## config.mk

```make
export PLATFORM = asap7
export DESIGN_NAME = move_command_scheduler
export DESIGN_NICKNAME = d
export VERILOG_FILES = /design/src/rtl/move_command_scheduler.sv
export SDC_FILE = /design/constraint.sdc
export NUM_CORES = 1
export LEC_CHECK = 0
export BUFFER_PORTS_ARGS = -buffer_cell BUFx2_ASAP7_75t_R
export CORE_ASPECT_RATIO = 0.9
export CORE_MARGIN = 3
export CORE_UTILIZATION = 60
export CORNER = WC
export DETAILED_ROUTE_END_ITERATION = 8
export PLACE_DENSITY = 0.83
export RECOVER_POWER = 50
export SLEW_MARGIN = 10
export SYNTH_ARGS = -nofsm -noshare
export SYNTH_HDL_FRONTEND = slang
export SYNTH_SLANG_ARGS = --single-unit
```

## constraint.sdc

```tcl
# times in ps, capacitances in fF
create_clock -name clk -period 720 [get_ports clk]
set_input_delay 36 -clock clk [delete_from_list [all_inputs] [get_ports clk]]
set_output_delay 36 -clock clk [all_outputs]
set_load 2 [all_outputs]
```

## src/rtl/move_command_scheduler.sv

```systemverilog
// Turns one-hot direction levels into move commands (press + auto-repeat), queued in a FIFO, issued valid/ready.
// Latency: input change to move_valid is 2 cycles (enqueue edge, then output-register load edge).
// Backpressure: move_ready low holds the presented command; FIFO fills, and further enqueues are dropped with a pulse.
module move_command_scheduler #(
    parameter int REPEAT_DELAY  = 50_000_000,
    parameter int REPEAT_PERIOD = 10_000_000,
    parameter int FIFO_DEPTH    = 4,
    parameter int CNT_W         = 26
) (
    input  logic                          clk,
    input  logic                          rst_n,
    input  logic [3:0]                    step_option,
    input  logic [2:0]                    hold_option,
    output logic                          move_valid,
    output logic [1:0]                    move_dir,
    input  logic                          move_ready,
    output logic                          paused,
    output logic                          dropped,
    output logic [$clog2(FIFO_DEPTH):0]   fifo_count
);

    localparam int AW = $clog2(FIFO_DEPTH);
    localparam logic [CNT_W-1:0] DELAY_LAST  = CNT_W'(REPEAT_DELAY - 1);
    localparam logic [CNT_W-1:0] PERIOD_LAST = CNT_W'(REPEAT_PERIOD - 1);
    localparam logic [AW:0]      FULL_COUNT  = (AW+1)'(FIFO_DEPTH);

    typedef enum logic [1:0] {
        S_IDLE   = 2'd0,
        S_DELAY  = 2'd1,
        S_REPEAT = 2'd2
    } state_t;

    // Registers
    state_t           r_state;
    logic [CNT_W-1:0] r_cnt;
    logic [3:0]       r_step_q;
    logic [AW:0]      r_wr_ptr;
    logic [AW:0]      r_rd_ptr;
    logic [1:0]       r_mem [FIFO_DEPTH];
    logic             r_valid;
    logic [1:0]       r_dir;
    logic             r_paused;
    logic             r_dropped;

    // Combinational nets
    state_t           w_nxt_state;
    logic [CNT_W-1:0] w_nxt_cnt;
    logic             w_enq;
    logic             w_onehot;
    logic             w_new_press;
    logic [1:0]       w_code;
    logic             w_pause;
    logic             w_flush;
    logic [AW:0]      w_count;
    logic             w_full;
    logic             w_empty;
    logic             w_pop;
    logic             w_wr;
    logic             w_drop;
    logic             w_unused;

    // Hold switch bit 2 has no function.
    assign w_unused = hold_option[2];

    // Pause and flush act on the live switch levels, not the registered copy.
    assign w_pause = hold_option[0];
    assign w_flush = hold_option[1];

    // Anything not exactly one-hot (including all-zero) is a release.
    assign w_onehot    = (step_option != 4'b0000) && ((step_option & (step_option - 4'd1)) == 4'b0000);
    assign w_new_press = w_onehot && (step_option != r_step_q);

    // Map one-hot direction to command code.
    always_comb begin
        w_code = 2'd0;
        case (step_option)
            4'b0001: w_code = 2'd0;
            4'b0010: w_code = 2'd1;
            4'b0100: w_code = 2'd2;
            4'b1000: w_code = 2'd3;
            default: w_code = 2'd0;
        endcase
    end

    // Repeat FSM next-state: press enqueues, then delay, then periodic repeat while held.
    always_comb begin
        w_nxt_state = r_state;
        w_nxt_cnt   = r_cnt;
        w_enq       = 1'b0;
        if (w_pause) begin
            w_nxt_state = S_IDLE;
            w_nxt_cnt   = '0;
        end else begin
            case (r_state)
                S_IDLE: begin
                    if (w_new_press) begin
                        w_enq       = 1'b1;
                        w_nxt_cnt   = '0;
                        w_nxt_state = S_DELAY;
                    end
                end
                S_DELAY, S_REPEAT: begin
                    if (!w_onehot) begin
                        w_nxt_state = S_IDLE;
                        w_nxt_cnt   = '0;
                    end else if (step_option != r_step_q) begin
                        // Direction changed without a release: a fresh press.
                        w_enq       = 1'b1;
                        w_nxt_cnt   = '0;
                        w_nxt_state = S_DELAY;
                    end else if ((r_state == S_DELAY) && (r_cnt == DELAY_LAST)) begin
                        w_enq       = 1'b1;
                        w_nxt_cnt   = '0;
                        w_nxt_state = S_REPEAT;
                    end else if ((r_state == S_REPEAT) && (r_cnt == PERIOD_LAST)) begin
                        w_enq       = 1'b1;
                        w_nxt_cnt   = '0;
                    end else begin
                        w_nxt_cnt   = r_cnt + CNT_W'(1);
                    end
                end
                default: begin
                    w_nxt_state = S_IDLE;
                    w_nxt_cnt   = '0;
                end
            endcase
        end
    end

    // Repeat FSM state, counter and previous-input register (step_q tracks input even while paused).
    always_ff @(posedge clk or negedge rst_n) begin
        if (!rst_n) begin
            r_state  <= S_IDLE;
            r_cnt    <= '0;
            r_step_q <= 4'b0000;
        end else begin
            r_state  <= w_nxt_state;
            r_cnt    <= w_nxt_cnt;
            r_step_q <= step_option;
        end
    end

    // FIFO status and write/pop decisions. A flush discards both the queue and this cycle's enqueue,
    // and also blocks the head from being loaded since it is being thrown away.
    assign w_count = r_wr_ptr - r_rd_ptr;
    assign w_full  = (w_count == FULL_COUNT);
    assign w_empty = (w_count == '0);
    assign w_pop   = !w_pause && !w_flush && !w_empty && (!r_valid || move_ready);
    assign w_wr    = w_enq && !w_flush && (!w_full || w_pop);
    assign w_drop  = w_enq && !w_flush && w_full && !w_pop;

    // FIFO storage; no reset needed since occupancy is tracked by the pointers.
    always_ff @(posedge clk) begin
        if (w_wr) begin
            r_mem[r_wr_ptr[AW-1:0]] <= w_code;
        end
    end

    // FIFO pointers, one wrap bit beyond the index to tell full from empty.
    always_ff @(posedge clk or negedge rst_n) begin
        if (!rst_n) begin
            r_wr_ptr <= '0;
            r_rd_ptr <= '0;
        end else if (w_flush) begin
            r_wr_ptr <= '0;
            r_rd_ptr <= '0;
        end else begin
            if (w_wr) begin
                r_wr_ptr <= r_wr_ptr + (AW+1)'(1);
            end
            if (w_pop) begin
                r_rd_ptr <= r_rd_ptr + (AW+1)'(1);
            end
        end
    end

    // Output register: load the head when free or being accepted, otherwise drop valid after acceptance.
    always_ff @(posedge clk or negedge rst_n) begin
        if (!rst_n) begin
            r_valid <= 1'b0;
            r_dir   <= 2'd0;
        end else if (w_pop) begin
            r_valid <= 1'b1;
            r_dir   <= r_mem[r_rd_ptr[AW-1:0]];
        end else if (r_valid && move_ready) begin
            r_valid <= 1'b0;
        end
    end

    // Status flags: registered pause copy and single-cycle drop pulse.
    always_ff @(posedge clk or negedge rst_n) begin
        if (!rst_n) begin
            r_paused  <= 1'b0;
            r_dropped <= 1'b0;
        end else begin
            r_paused  <= hold_option[0];
            r_dropped <= w_drop;
        end
    end

    assign move_valid = r_valid;
    assign move_dir   = r_dir;
    assign paused     = r_paused;
    assign dropped    = r_dropped;
    assign fifo_count = w_count;

endmodule

```

-- After elaboration in Yosys (flattened, before gate mapping)
Memory sizes are Yosys's and may differ from the RTL's. A register that Yosys moved wholly into a read port is not among the register bits.
Cells that the tools add are included.
- bits in writable memories: 8
- logic and storage cells: 85
- memories kept: 1
- input port bits: 10
- register bits after elaboration: 41
- output and inout port bits: 8
- memory list (name ; words ; width ; read ports ; clocked after Yosys merged registers in ; wr ports ; RTL line ; source):
    r_mem ; 4 ; 2 ; 1 ; 1 ; 1 ; 39 ; logic [1:0] r_mem [FIFO_DEPTH];
- reductions and logical operators: 30
- mux-type cells: 29
- bitwise operators: 1
- add/subtract/negate cells: 5
- eq/ne operators: 11
- operator list (operator ; number):
    $mux W26 ; 6
    $pmux W26 S2 ; 1
    $add A26 B1 Y26 const B ; 1
    $eq A26 B24 Y1 const B ; 1
    $eq A26 B26 Y1 const B ; 1
    $logic_and A1 B1 Y1 ; 12
    $mux W3 ; 4
    $mux W1 ; 10
    $mux W2 ; 5
    $logic_not A1 Y1 ; 7
    $add A3 B1 Y3 const B ; 2
    $pmux W2 S3 ; 1
    $reduce_bool A2 Y1 ; 3
    $ne A5 B5 Y1 const B ; 1
    $and A4 B4 Y4 ; 1
    $eq A4 B2 Y1 const B ; 1
    $eq A4 B3 Y1 const B ; 1
    $eq A4 B4 Y1 const B ; 1
    $logic_not A4 Y1 ; 1
    $ne A4 B4 Y1 ; 1
    $pmux W2 S2 ; 1
    $reduce_bool A4 Y1 ; 1
    $sub A4 B1 Y4 const B ; 1
    $eq A3 B3 Y1 const B ; 1
    other kinds (10) ; 11

-- Longest topological paths before layout
Gate-level depths: netlist of the first run.
- depth after elaboration: 12
- gate-level depth with buffers: 10
- gate-level depth less buffers: 9

-- Worst setup path before layout of the first run
No wires, ideal clock.
- path type: register -> register
- start: reg r_wr_ptr[0]
- end: reg r_rd_ptr[2]
- required time: 686.1 ps
- path slack: 151.1 ps
- arrival: 535.0 ps
- period minus slack after synthesis: 568.9 ps
- setup time: 33.9 ps
- path buffers: 1
- cell stages (with the launch flop): 11
- cell sequence: DFFASRHQNx1 > INVx1 > NOR2x1 > FAx1 > XNOR2x2 > XNOR2x2 > AO221x1 > BUFx2 > OR3x1 > XOR2x2 > AND2x2
- longest elaborated chain between the ends: 6
- RTL lines (what ; RTL line ; source):
    start, declared ; 37 ; logic [AW:0] r_wr_ptr;
    start signal, assigned ; 169 ; r_wr_ptr <= r_wr_ptr + (AW+1)'(1);
    $sub A3 B3 Y3 ; 145 ; assign w_count = r_wr_ptr - r_rd_ptr;
    $logic_not A3 Y1 ; 147 ; assign w_empty = (w_count == '0);
    $logic_not A1 Y1 ; 148 ; assign w_pop = !w_pause && !w_flush && !w_empty && (!r_valid || move_ready);
    $logic_and A1 B1 Y1 (2 in a row) ; 148 ;
    $reduce_bool A2 Y1 (no source line) ; n/a ;
    end signal, assigned ; 172 ; r_rd_ptr <= r_rd_ptr + (AW+1)'(1);
    end, declared ; 38 ; logic [AW:0] r_rd_ptr;
Every way passes these cells.
A chain may end at the register's enable or synchronous reset.

-- Final worst setup path of the first run
- start: reg r_cnt[0]
- end: reg r_wr_ptr[2]
- longest elaborated chain between the ends: 11
- elaborated cells on any way between the ends: 13
- classes of those cells: 2 x eq/ne; 6 x mux; 5 x reduce/logical
- RTL lines (what ; RTL line ; source):
    start, declared ; 35 ; logic [CNT_W-1:0] r_cnt;
    start signal, assigned ; 138 ; r_cnt <= w_nxt_cnt;
    $eq A26 B24 Y1 ; 115 ; end else if ((r_state == S_REPEAT) && (r_cnt == PERIOD_LAST)) begin
    $logic_and A1 B1 Y1 ; 115 ;
    $mux W1 ; 115 ;
    $mux W1 * ; 111 ; end else if ((r_state == S_DELAY) && (r_cnt == DELAY_LAST)) begin
    $mux W1 * ; 106 ; end else if (step_option != r_step_q) begin
    $mux W1 * ; 103 ; if (!w_onehot) begin
    $pmux W1 S2 * ; 94 ; case (r_state)
    $mux W1 * ; 90 ; if (w_pause) begin
    $logic_and A1 B1 Y1 * (2 in a row) ; 149 ; assign w_wr = w_enq && !w_flush && (!w_full || w_pop);
    $reduce_bool A2 Y1 (no source line) * ; n/a ;
Every way passes the cells marked *; elsewhere a longest branch is shown, timed or not.

==> reports/metrics.cfg, run 1 <==
[worst_setup_path]
max_stage_delay_ps = 133
cp.arrival_ps = 670
required_ps = 783
r2r-end = r_wr_ptr[2]
endpoint = r_wr_ptr[2]
reg2reg_from = r_cnt[0]
path_buf_inv = 0
end_kind = register
critPathLaunchType = register
startpoint = r_cnt[0]
path_cells = OR5x1, OR3x2, OR4x1, OAI21x1, AND3x1, AO21x1
r2r_slack_ps = 112
crit_family = simple AND/OR/NAND/NOR gates
cp_num_cells = 6
crit_type = register to register
worst_path_max_delay_cell = DFFASRHQNx1
r2r_cells = 6
crit_fanout = 17

[place]
dp_hpwl_um = 493.1
io_buffer_count = 16
placed_cells = 383
gp_congestion = 0.5228

[floorplan]
start_util_pct = 62.50
die_h_um = 13.83
die-area_um2 = 203.1
core_um2 = 65.32
io_pins = 18
die-width_um = 14.69
num_rows = 28

[clock_network]
clkSinkCount = 51
root_buffer = BUFx2
cts_buffers = 5
clk_latency_ps = 88
htree_levels = 2
clkTransAtPathRegs_ps = 72
post_cts_resized = 0
cts_tree = built
postCtsSetupBuffers = 0
cts_hold_buf = 17
clock_path_buffers = 2

[yosys]
yosys.area_share.simple_pct = 25.57
synth_adder_area_share_pct = 0.5000
ys_types = 30
netlist_area_um2 = 40.82
synth_warnings = 1
avgSynthCellArea_um2 = 0.1448
ys_seq_area_share_pct = 45.64
synth_xor_area_share_pct = 8.643
synth-compound-area-share_pct = 14.00
synth-seq-cells = 51
synth_comb_area_leader = simple AND/OR/NAND/NOR gates
syn_inst = 282

[detailed_routing]
ant_nets = 0
finalWirelength_um = 670
wl_per_cell_um = 1.626
drtPass1Iterations = 4
vias = 2702
drt-initial-drc-count = 64
drc_errors = 0
avgViaCountPerCell = 6.558

[sta]
period_minus_slack_ps = 607.8
hold_viol_final = 0
fin_setup_tns_ps = 0
finalSetupViolCount = 0
rsz0062_at_grt = false
worstMarginPinSlew_ps = 200.3
final-max-slew-violation-count = 0
period_share_pct = 84.42
skew_ps = 10.26
max_freq_ghz = 1.645
relSlewSlack_pct = 37.40

[global_route]
grt_first_pass_wirelength_um = 1110
grt_max_degree = 30
grt_pass1_vias = 2430
grtUsageTotal_pct = 4.052
grt_overflow_total = 0

[final_layout]
diodes = 0
final_cell_mix = 44 x BUFx2, 43 x DFFASRHQNx1, 43 x TIEHIx1
nFillCells = 354
final_cells = 412
syn_to_final_growth_pct = 14.18
mostFrequentLayoutCell = BUFx2
nets = 366
layout-drive-gt1-share_pct = 29.49

[flow_run]
maxCapViolCount = 0

[power]
intPower_uw = 67.65
clkPwrFrac_pct = 27.2
p_sw_share_pct = 34.40
combinationalPowerShare_pct = 22.3
p_leak_uw = 0.4791
power_density_nw_per_um2 = 2228
seqPwrFrac_pct = 50.6
p_sw_uw = 35.73
peakVddDrop_mv = 0.8048

[worst_hold_path]
hold_depth = 4
hold_path.class = input port to register

[run_status]
status = completed

## final cells by class
type	instances	area (um2)	share of cell area (%)
clock inverter	2	0.1458	0.3128
tie	43	1.881	4.035
clock buffer	6	0.4374	0.9384
timing repair buffer	38	2.770	5.943
inverter	28	1.225	2.627
tap	56	1.633	3.503
multi-input combinational	188	19.89	42.66
sequential	51	18.63	39.97
## per-layer routing
| layer | GRT usage (%) | up-vias | routed length, um |
|---|---|---|---|
| M7 | 0 | - | 0 |
| M6 | 0 | 0 | 0 |
| M5 | 1.035 | 0 | 11 |
| M4 | 1.486 | 17 | 55 |
| M3 | 7.617 | 110 | 321 |
| M2 | 9.572 | 1512 | 281 |
| M1 | - | 1063 | - |
## per-stage QoR
step	total power [uW]	setup slack [ps]	hold slack, ps	utilization, %	instance area, um2
detailed placement	75.92	126.3	50.83	68.13	44.50
CTS	104.3	113.9	1.466	70.92	46.32
floorplan	70.77	151.1	7.752	-	42.66
finish	103.9	112.2	5.041	71.36	46.61
global placement	75.63	127.9	50.08	68.13	44.50
global route	108.3	94.03	3.076	71.36	46.61
## worst register-to-register path, stage delays in order (launching register included)
cell and delay [ps]:
DFFASRHQNx1 133, OR5x1 99, OR3x2 80, OR4x1 77, OAI21x1 104, AND3x1 66
AO21x1 25
## worst min path at each step
stage / startpoint / end / slack [ps]
floorplan: rst_n / dropped / 8
global placement: hold_option[0] / paused / 50
detailed placement: hold_option[0] / paused / 51
CTS: step_option[2] / r_step_q[2] / 1
global route: hold_option[1] / r_wr_ptr[2] / 3
finish: hold_option[1] / r_wr_ptr[2] / 5
## power groups by stage
stage	registers (uW)	clock network, uW	logic [uW]
6_report	52.5	28.2	23.1
5_1_grt	52.8	30.7	24.8
4_1_cts	52.5	28.7	23.0
3_5_place_dp	54.2	0	21.8
3_3_place_gp	54.1	0	21.5
2_1_floorplan	53.5	0	17.2
## cell usage after synthesis
library cell	number	share of area (%)
AND2x2	16	3.4
AND3x1	29	6.2
AND4x1	8	2.0
AO21x1	7	1.5
AO21x2	1	0.25
AO221x1	1	0.36
AO22x1	1	0.32
AOI211x1	1	0.43
AOI21x1	10	2.9
AOI22x1	1	0.36
BUFx2	13	2.3
BUFx3	1	0.21
DFFASRHQNx1	43	40
DFFHQNx1	8	5.7
FAx1	1	0.50
INVx1	28	3.0
NAND2x1	18	3.9
NOR2x1	6	1.3
OA211x2	8	2.3
OA21x2	4	1.0
OA33x2	1	0.36
OAI21x1	15	4.3
OR2x2	6	1.3
OR3x1	17	3.6
OR3x2	1	0.25
OR4x1	11	2.8
OR5x1	3	0.86
TIEHIx1	1	0.11
XNOR2x2	8	3.1
XOR2x2	14	5.5
## cells by family (layout without fill, tap and decap cells)
kind of cell,count (synthesis),in the layout
other,1,43
buffers and inverters,42,74
adder cells (fa/ha/maj),1,1
flip-flops,51,51
AND/OR/NAND/NOR,115,115
AO/OA/AOI/OAI,50,50
XOR/XNOR,22,22
## flip-flops by register name, summed over array words and instances (netlist names), 2 cells and up
register / count
move_dir: 2
r_cnt: 26
r_mem: 8
r_rd_ptr: 3
r_state: 2
r_step_q: 4
r_wr_ptr: 3
Note: power is estimated with default switching activity, not from simulation.
==> inputs of run 2 (changes only) <==
==> constraint.sdc (replaced) <==
# times in ps, capacitances in fF
create_clock -name clk -period 560 [get_ports clk]
set_input_delay 28 -clock clk [delete_from_list [all_inputs] [get_ports clk]]
set_output_delay 28 -clock clk [all_outputs]
set_load 2 [all_outputs]
==> reports/metrics.cfg, run 2 (same netlist as run 1, synthesis figures left out) <==
[run_status]
status = completed

[worst_hold_path]
timing.hold.worst_endpoint = paused
hold_path.class = input port to register
hold_depth = 4  ; unchanged
min_from = hold_option[0]

[detailed_routing]
avgViaCountPerCell = 6.392  ; -2.5%
wl_m4_um = 75  ; +36%
drt-initial-drc-count = 45  ; -30%
drc_errors = 0  ; unchanged
wl_per_cell_um = 1.668  ; +2.6%
wl_m3_um = 363  ; +13%
vias = 2755  ; +2.0%
ant_nets = 0  ; unchanged
drtPass1Iterations = 4  ; unchanged
finalWirelength_um = 719  ; +7.3%
m2_length_um = 270  ; -3.9%

[final_layout]
ff_latch_area_um2 = 18.63  ; unchanged
final_cell_mix = 61 x BUFx2, 43 x DFFASRHQNx1, 43 x TIEHIx1
multi_input_area_um2 = 19.90  ; about the same
mostFrequentLayoutCell = BUFx2
layout-drive-gt1-share_pct = 33.60  ; +4.1 points
largest_register_ffs = 26  ; unchanged
nFillCells = 333  ; -5.9%
stdcell_area_um2 = 48.22  ; +3.4%
fin_util_pct = 73.82  ; +2.5 points
nets = 385  ; +5.2%
top_register = r_cnt
diodes = 0  ; unchanged
final_cells = 431  ; +4.6%
syn_to_final_growth_pct = 18.11

[worst_setup_path]
r2r_slack_ps = 18  ; -94 ps
r2r-end = r_wr_ptr[2]
crit_type = register to register
end_kind = register
critPathLaunchType = register
startpoint = r_cnt[4]
cp.arrival_ps = 604  ; -66 ps
r2r_cells = 8  ; +2
crit_fanout = 17  ; unchanged
reg2reg_from = r_cnt[4]
required_ps = 623  ; -160 ps

[clock_network]
cts_buffers = 5  ; unchanged
clk_latency_ps = 87  ; about the same
clkSinkCount = 51  ; unchanged
root_buffer = BUFx2
cts_tree = built
clock_path_buffers = 2  ; unchanged
htree_levels = 2  ; unchanged
clkTransAtPathRegs_ps = 70  ; about the same

[sta]
period_minus_slack_ps = 541.8  ; -66.00 ps
finalSetupViolCount = 0  ; unchanged
skew_ps = 10.77  ; +0.5074 ps
rsz0062_at_grt = false
worstMarginPinSlew_ps = 159.2  ; -41.15 ps
period_share_pct = 96.75  ; +12 points
relSlewSlack_pct = 50.26  ; +13 points
final-max-slew-violation-count = 0  ; unchanged
max_freq_ghz = 1.846  ; +12%
fin_setup_tns_ps = 0  ; unchanged
hold_viol_final = 0  ; unchanged

[floorplan]
io_pins = 18  ; unchanged
num_rows = 28  ; unchanged
start_util_pct = 62.50  ; unchanged
die_h_um = 13.83  ; unchanged
core_um2 = 65.32  ; unchanged
die-area_um2 = 203.1  ; unchanged
die-width_um = 14.69  ; unchanged

[global_route]
grt_overflow_total = 0  ; unchanged
grt_first_pass_wirelength_um = 1170  ; +5.4%
grt_max_degree = 25  ; -17%
grtUsageTotal_pct = 4.288  ; +0.24 points
grt_pass1_vias = 2555  ; +5.1%

[place]
placedInstanceArea_um2 = 45.77  ; +2.9%
gp_congestion = 0.5420  ; +3.7%
io_buffer_count = 16  ; unchanged
placed_cells = 400  ; +4.4%
dp_hpwl_um = 540.4  ; +9.6%

[power]
power_density_nw_per_um2 = 2916  ; +31%
p_leak_uw = 0.5129  ; +7.1%
peakVddDrop_mv = 0.9653  ; +20%
p_total_uw = 140.6  ; +35%

[flow_run]
maxCapViolCount = 0  ; unchanged

[run 2: timing repair]
action	in CTS	in global routing
setup buffers	0	1
endpoints found under the hold margin	32	10
resized for setup	0	1
hold buffers	20	2
setup endpoints to repair	0	1
[run 2: area by class of cell]
type	instances	share of cell area [%]
multi-input combinational	188	41.28
sequential	51	38.65
timing repair buffer	57	8.648
tie	43	3.901
tap	56	3.387
inverter	28	2.570
clock buffer	7	1.421
clock inverter	1	0.1512
[run 2: worst max-delay path by stage]
stage                        endpoint  slack [ps]  cells past startpoint
after floorplan           r_rd_ptr[2]           3                     10
after global placement    r_wr_ptr[1]          33                      9
after detailed placement  r_wr_ptr[1]          24                      9
after CTS                 r_wr_ptr[0]          19                      8
after global routing      r_wr_ptr[1]           3                      9
final                     r_wr_ptr[2]          18                      8
[run 2: report_power, final]
part / internal [uW] / switching, uW
combinational: 15.0 / 16.4
clock: 16.3 / 25.7
sequential: 63.2 / 3.61
total: 94.4 / 45.7
[run 2: stage by stage]
step           setup WS [ps]  hold slack, ps
2_1_floorplan          2.944         -0.2478
3_3_place_gp           32.88           41.57
3_5_place_dp           24.19           42.89
4_1_cts                19.24          0.7337
5_1_grt                2.708           8.491
6_report               18.18           16.74
[run 2: metal layers]
metal | global-route usage (%) | vias to the layer above | part of all wire (%)
M7 | 0 | - | 0
M6 | 0 | 0 | 0
M5 | 1.074 | 0 | 1.4
M4 | 1.408 | 16 | 10
M3 | 8.519 | 140 | 50
M2 | 9.753 | 1498 | 38
M1 | - | 1101 | -
[run 2: critical path, cell delays in order (launching register included)]
cell and delay (ps):
DFFASRHQNx1 111, OR5x1 84, OR3x2 76, OR4x1 63
BUFx2 38, OAI21x1 19, BUFx3 53, AND3x1 47
AO21x1 25
==> inputs of run 3 (changes only) <==
--- a/config.mk
+++ b/config.mk
@@ -13,6 +13,8 @@
 export DETAILED_ROUTE_END_ITERATION = 8
 export PLACE_DENSITY = 0.83
 export RECOVER_POWER = 50
+export REMOVE_ABC_BUFFERS = 1
+export SKIP_LAST_GASP = 1
 export SLEW_MARGIN = 10
 export SYNTH_ARGS = -nofsm -noshare
 export SYNTH_HDL_FRONTEND = slang
==> constraint.sdc (replaced) <==
# times in ps, capacitances in fF
create_clock -name clk -period 620 [get_ports clk]
set_input_delay 31 -clock clk [delete_from_list [all_inputs] [get_ports clk]]
set_output_delay 31 -clock clk [all_outputs]
set_load 2 [all_outputs]
==> reports/metrics.cfg, run 3 (same netlist as run 1, synthesis figures left out) <==
[worst_setup_path]
crit_type = register to register
r2r_slack_ps = 29  ; +10 ps
cp.arrival_ps = 653  ; +48 ps
crit_fanout = 6  ; -11
r2r_cells = 9  ; +1
required_ps = 681  ; +59 ps
r2r-end = r_rd_ptr[2]
reg2reg_from = r_wr_ptr[0]
critPathLaunchType = register
end_kind = register

[sta]
final-max-slew-violation-count = 0  ; unchanged
period_minus_slack_ps = 591.5  ; +49.66 ps
period_share_pct = 95.40  ; -1.4 points
skew_ps = 10.74  ; -0.02540 ps
hold_viol_final = 4  ; +4
worstMarginPinSlew_ps = 174.0  ; +14.80 ps
finalSetupViolCount = 0  ; unchanged
timing.hold.ws_ps = -1.302  ; -18.05 ps
rsz0062_at_grt = false
fin_setup_tns_ps = 0  ; unchanged
max_freq_ghz = 1.691  ; -8.4%
relSlewSlack_pct = 45.64  ; -4.6 points

[detailed_routing]
drc_errors = 0  ; unchanged
finalWirelength_um = 698  ; -2.9%
vias = 2757  ; +0.073%
drtPass1Iterations = 3  ; -1
avgViaCountPerCell = 6.612  ; +3.4%
drt-initial-drc-count = 85  ; +89%
wl_per_cell_um = 1.674  ; +0.34%
ant_nets = 0  ; unchanged

[place]
dp_hpwl_um = 510.9  ; -5.5%
gp_congestion = 0.5586  ; +3.1%
io_buffer_count = 16  ; unchanged

[clock_network]
clock_path_buffers = 2  ; unchanged
clkSinkCount = 51  ; unchanged
cts_tree = built
root_buffer = BUFx2
post_cts_resized = 0  ; unchanged
clk_latency_ps = 85  ; -2 ps
htree_levels = 2  ; unchanged
cts_hold_buf = 17  ; -15%
clkTransAtPathRegs_ps = 69  ; about the same
cts_buffers = 5  ; unchanged
postCtsSetupBuffers = 0  ; unchanged

[final_layout]
nets = 371  ; -3.6%
diodes = 0  ; unchanged
final_cell_mix = 49 x BUFx2, 43 x DFFASRHQNx1, 43 x TIEHIx1
ff_latch_area_um2 = 18.63  ; unchanged
layout-drive-gt1-share_pct = 30.47  ; -3.1 points
mostFrequentLayoutCell = BUFx2
largest_register_ffs = 26  ; unchanged
multi_input_area_um2 = 19.89  ; about the same
syn_to_final_growth_pct = 15.43
top_register = r_cnt
nFillCells = 368  ; +11%
fin_util_pct = 72.14  ; -1.7 points

[power]
intPower_uw = 84.32  ; -11%
p_total_uw = 125.6  ; -11%
seqPwrFrac_pct = 48.1  ; +0.5 points
clkPwrFrac_pct = 29.5  ; -0.3 points
power_density_nw_per_um2 = 2665  ; -8.6%
p_sw_share_pct = 32.46  ; about the same
p_leak_uw = 0.4902  ; -4.4%
combinationalPowerShare_pct = 22.4  ; -0.2 points
peakVddDrop_mv = 1.000  ; +3.6%
p_sw_uw = 40.77  ; -11%

[run_status]
status = finished, violations left
violations = hold timing

[floorplan]
die-area_um2 = 203.1  ; unchanged
num_rows = 28  ; unchanged
core_um2 = 65.32  ; unchanged
start_util_pct = 62.50  ; unchanged
die-width_um = 14.69  ; unchanged
io_pins = 18  ; unchanged
die_h_um = 13.83  ; unchanged

[global_route]
grt_max_degree = 27  ; +8.0%
grtUsageTotal_pct = 4.186  ; -0.10 points
grt_overflow_total = 0  ; unchanged
grt_pass1_vias = 2449  ; -4.1%
grt_first_pass_wirelength_um = 1141  ; -2.5%

[worst_hold_path]
hold_path.class = input port to async pin

[flow_run]
maxCapViolCount = 0  ; unchanged

[run 3: changes by cell type in the layout (fill, tap and decap cells not counted), sizes merged]
cell	delta
BUF	-13
INV	-1
[run 3: cell type report]
class | count | area share [%]
flip-flops and latches | 51 | 39.54
multi-input cells | 188 | 42.20
repair buffers | 43 | 6.683
inverters | 28 | 2.599
tie cells | 43 | 3.991
clock buffers | 8 | 1.516
well taps | 56 | 3.465
[run 3: routing by layer]
layer / part of all wire [%] / wire, um / global-route usage [%] / vias to the layer above
M7: 0 / 0 / 0 / -
M6: 0 / 0 / 0 / 0
M5: 1.9 / 13 / 0.8981 / 0
M4: 11 / 77 / 1.740 / 17
M3: 48 / 338 / 7.690 / 140
M2: 38 / 268 / 10.07 / 1527
M1: - / - / - / 1073
[run 3: worst max path at each step]
| stage | startpoint | end | slack, ps | cells after the start |
|---|---|---|---|---|
| global placement | r_wr_ptr[0] | r_rd_ptr[2] | 49 | 9 |
| finish | r_wr_ptr[0] | r_rd_ptr[2] | 29 | 9 |
| floorplan | r_rd_ptr[1] | r_rd_ptr[2] | 54 | 8 |
| detailed placement | r_wr_ptr[0] | r_rd_ptr[2] | 44 | 9 |
| global route | r_wr_ptr[0] | r_rd_ptr[2] | 10 | 9 |
| CTS | r_wr_ptr[0] | r_rd_ptr[2] | 32 | 9 |
[run 3: power by group through the flow]
stage / clock network (uW) / registers [uW] / logic, uW
after floorplan: 0 / 62.3 / 18.9
final: 37.0 / 60.5 / 28.1
after global placement: 0 / 62.3 / 26.3
after CTS: 37.1 / 60.5 / 28.0
after detailed placement: 0 / 62.4 / 26.6
after global routing: 39.7 / 60.8 / 30.0
[run 3: worst max-delay path, stage by stage (launching register included)]
cell,delay (ps)
DFFASRHQNx1,125
INVx1,50
NOR2x1,36
FAx1,40
XNOR2x2,65
XNOR2x2,44
AO221x1,70
OR3x1,59
XOR2x2,52
AND2x2,27
[run 3: through the flow]
stage               area [um2]  setup WS [ps]  cells
detailed placement       45.02          44.11    390
global route             47.12          9.726    417
global placement         45.02          49.44    390
finish                   47.12          28.53    417
floorplan                41.63          54.21    310
CTS                      46.98          32.28    415
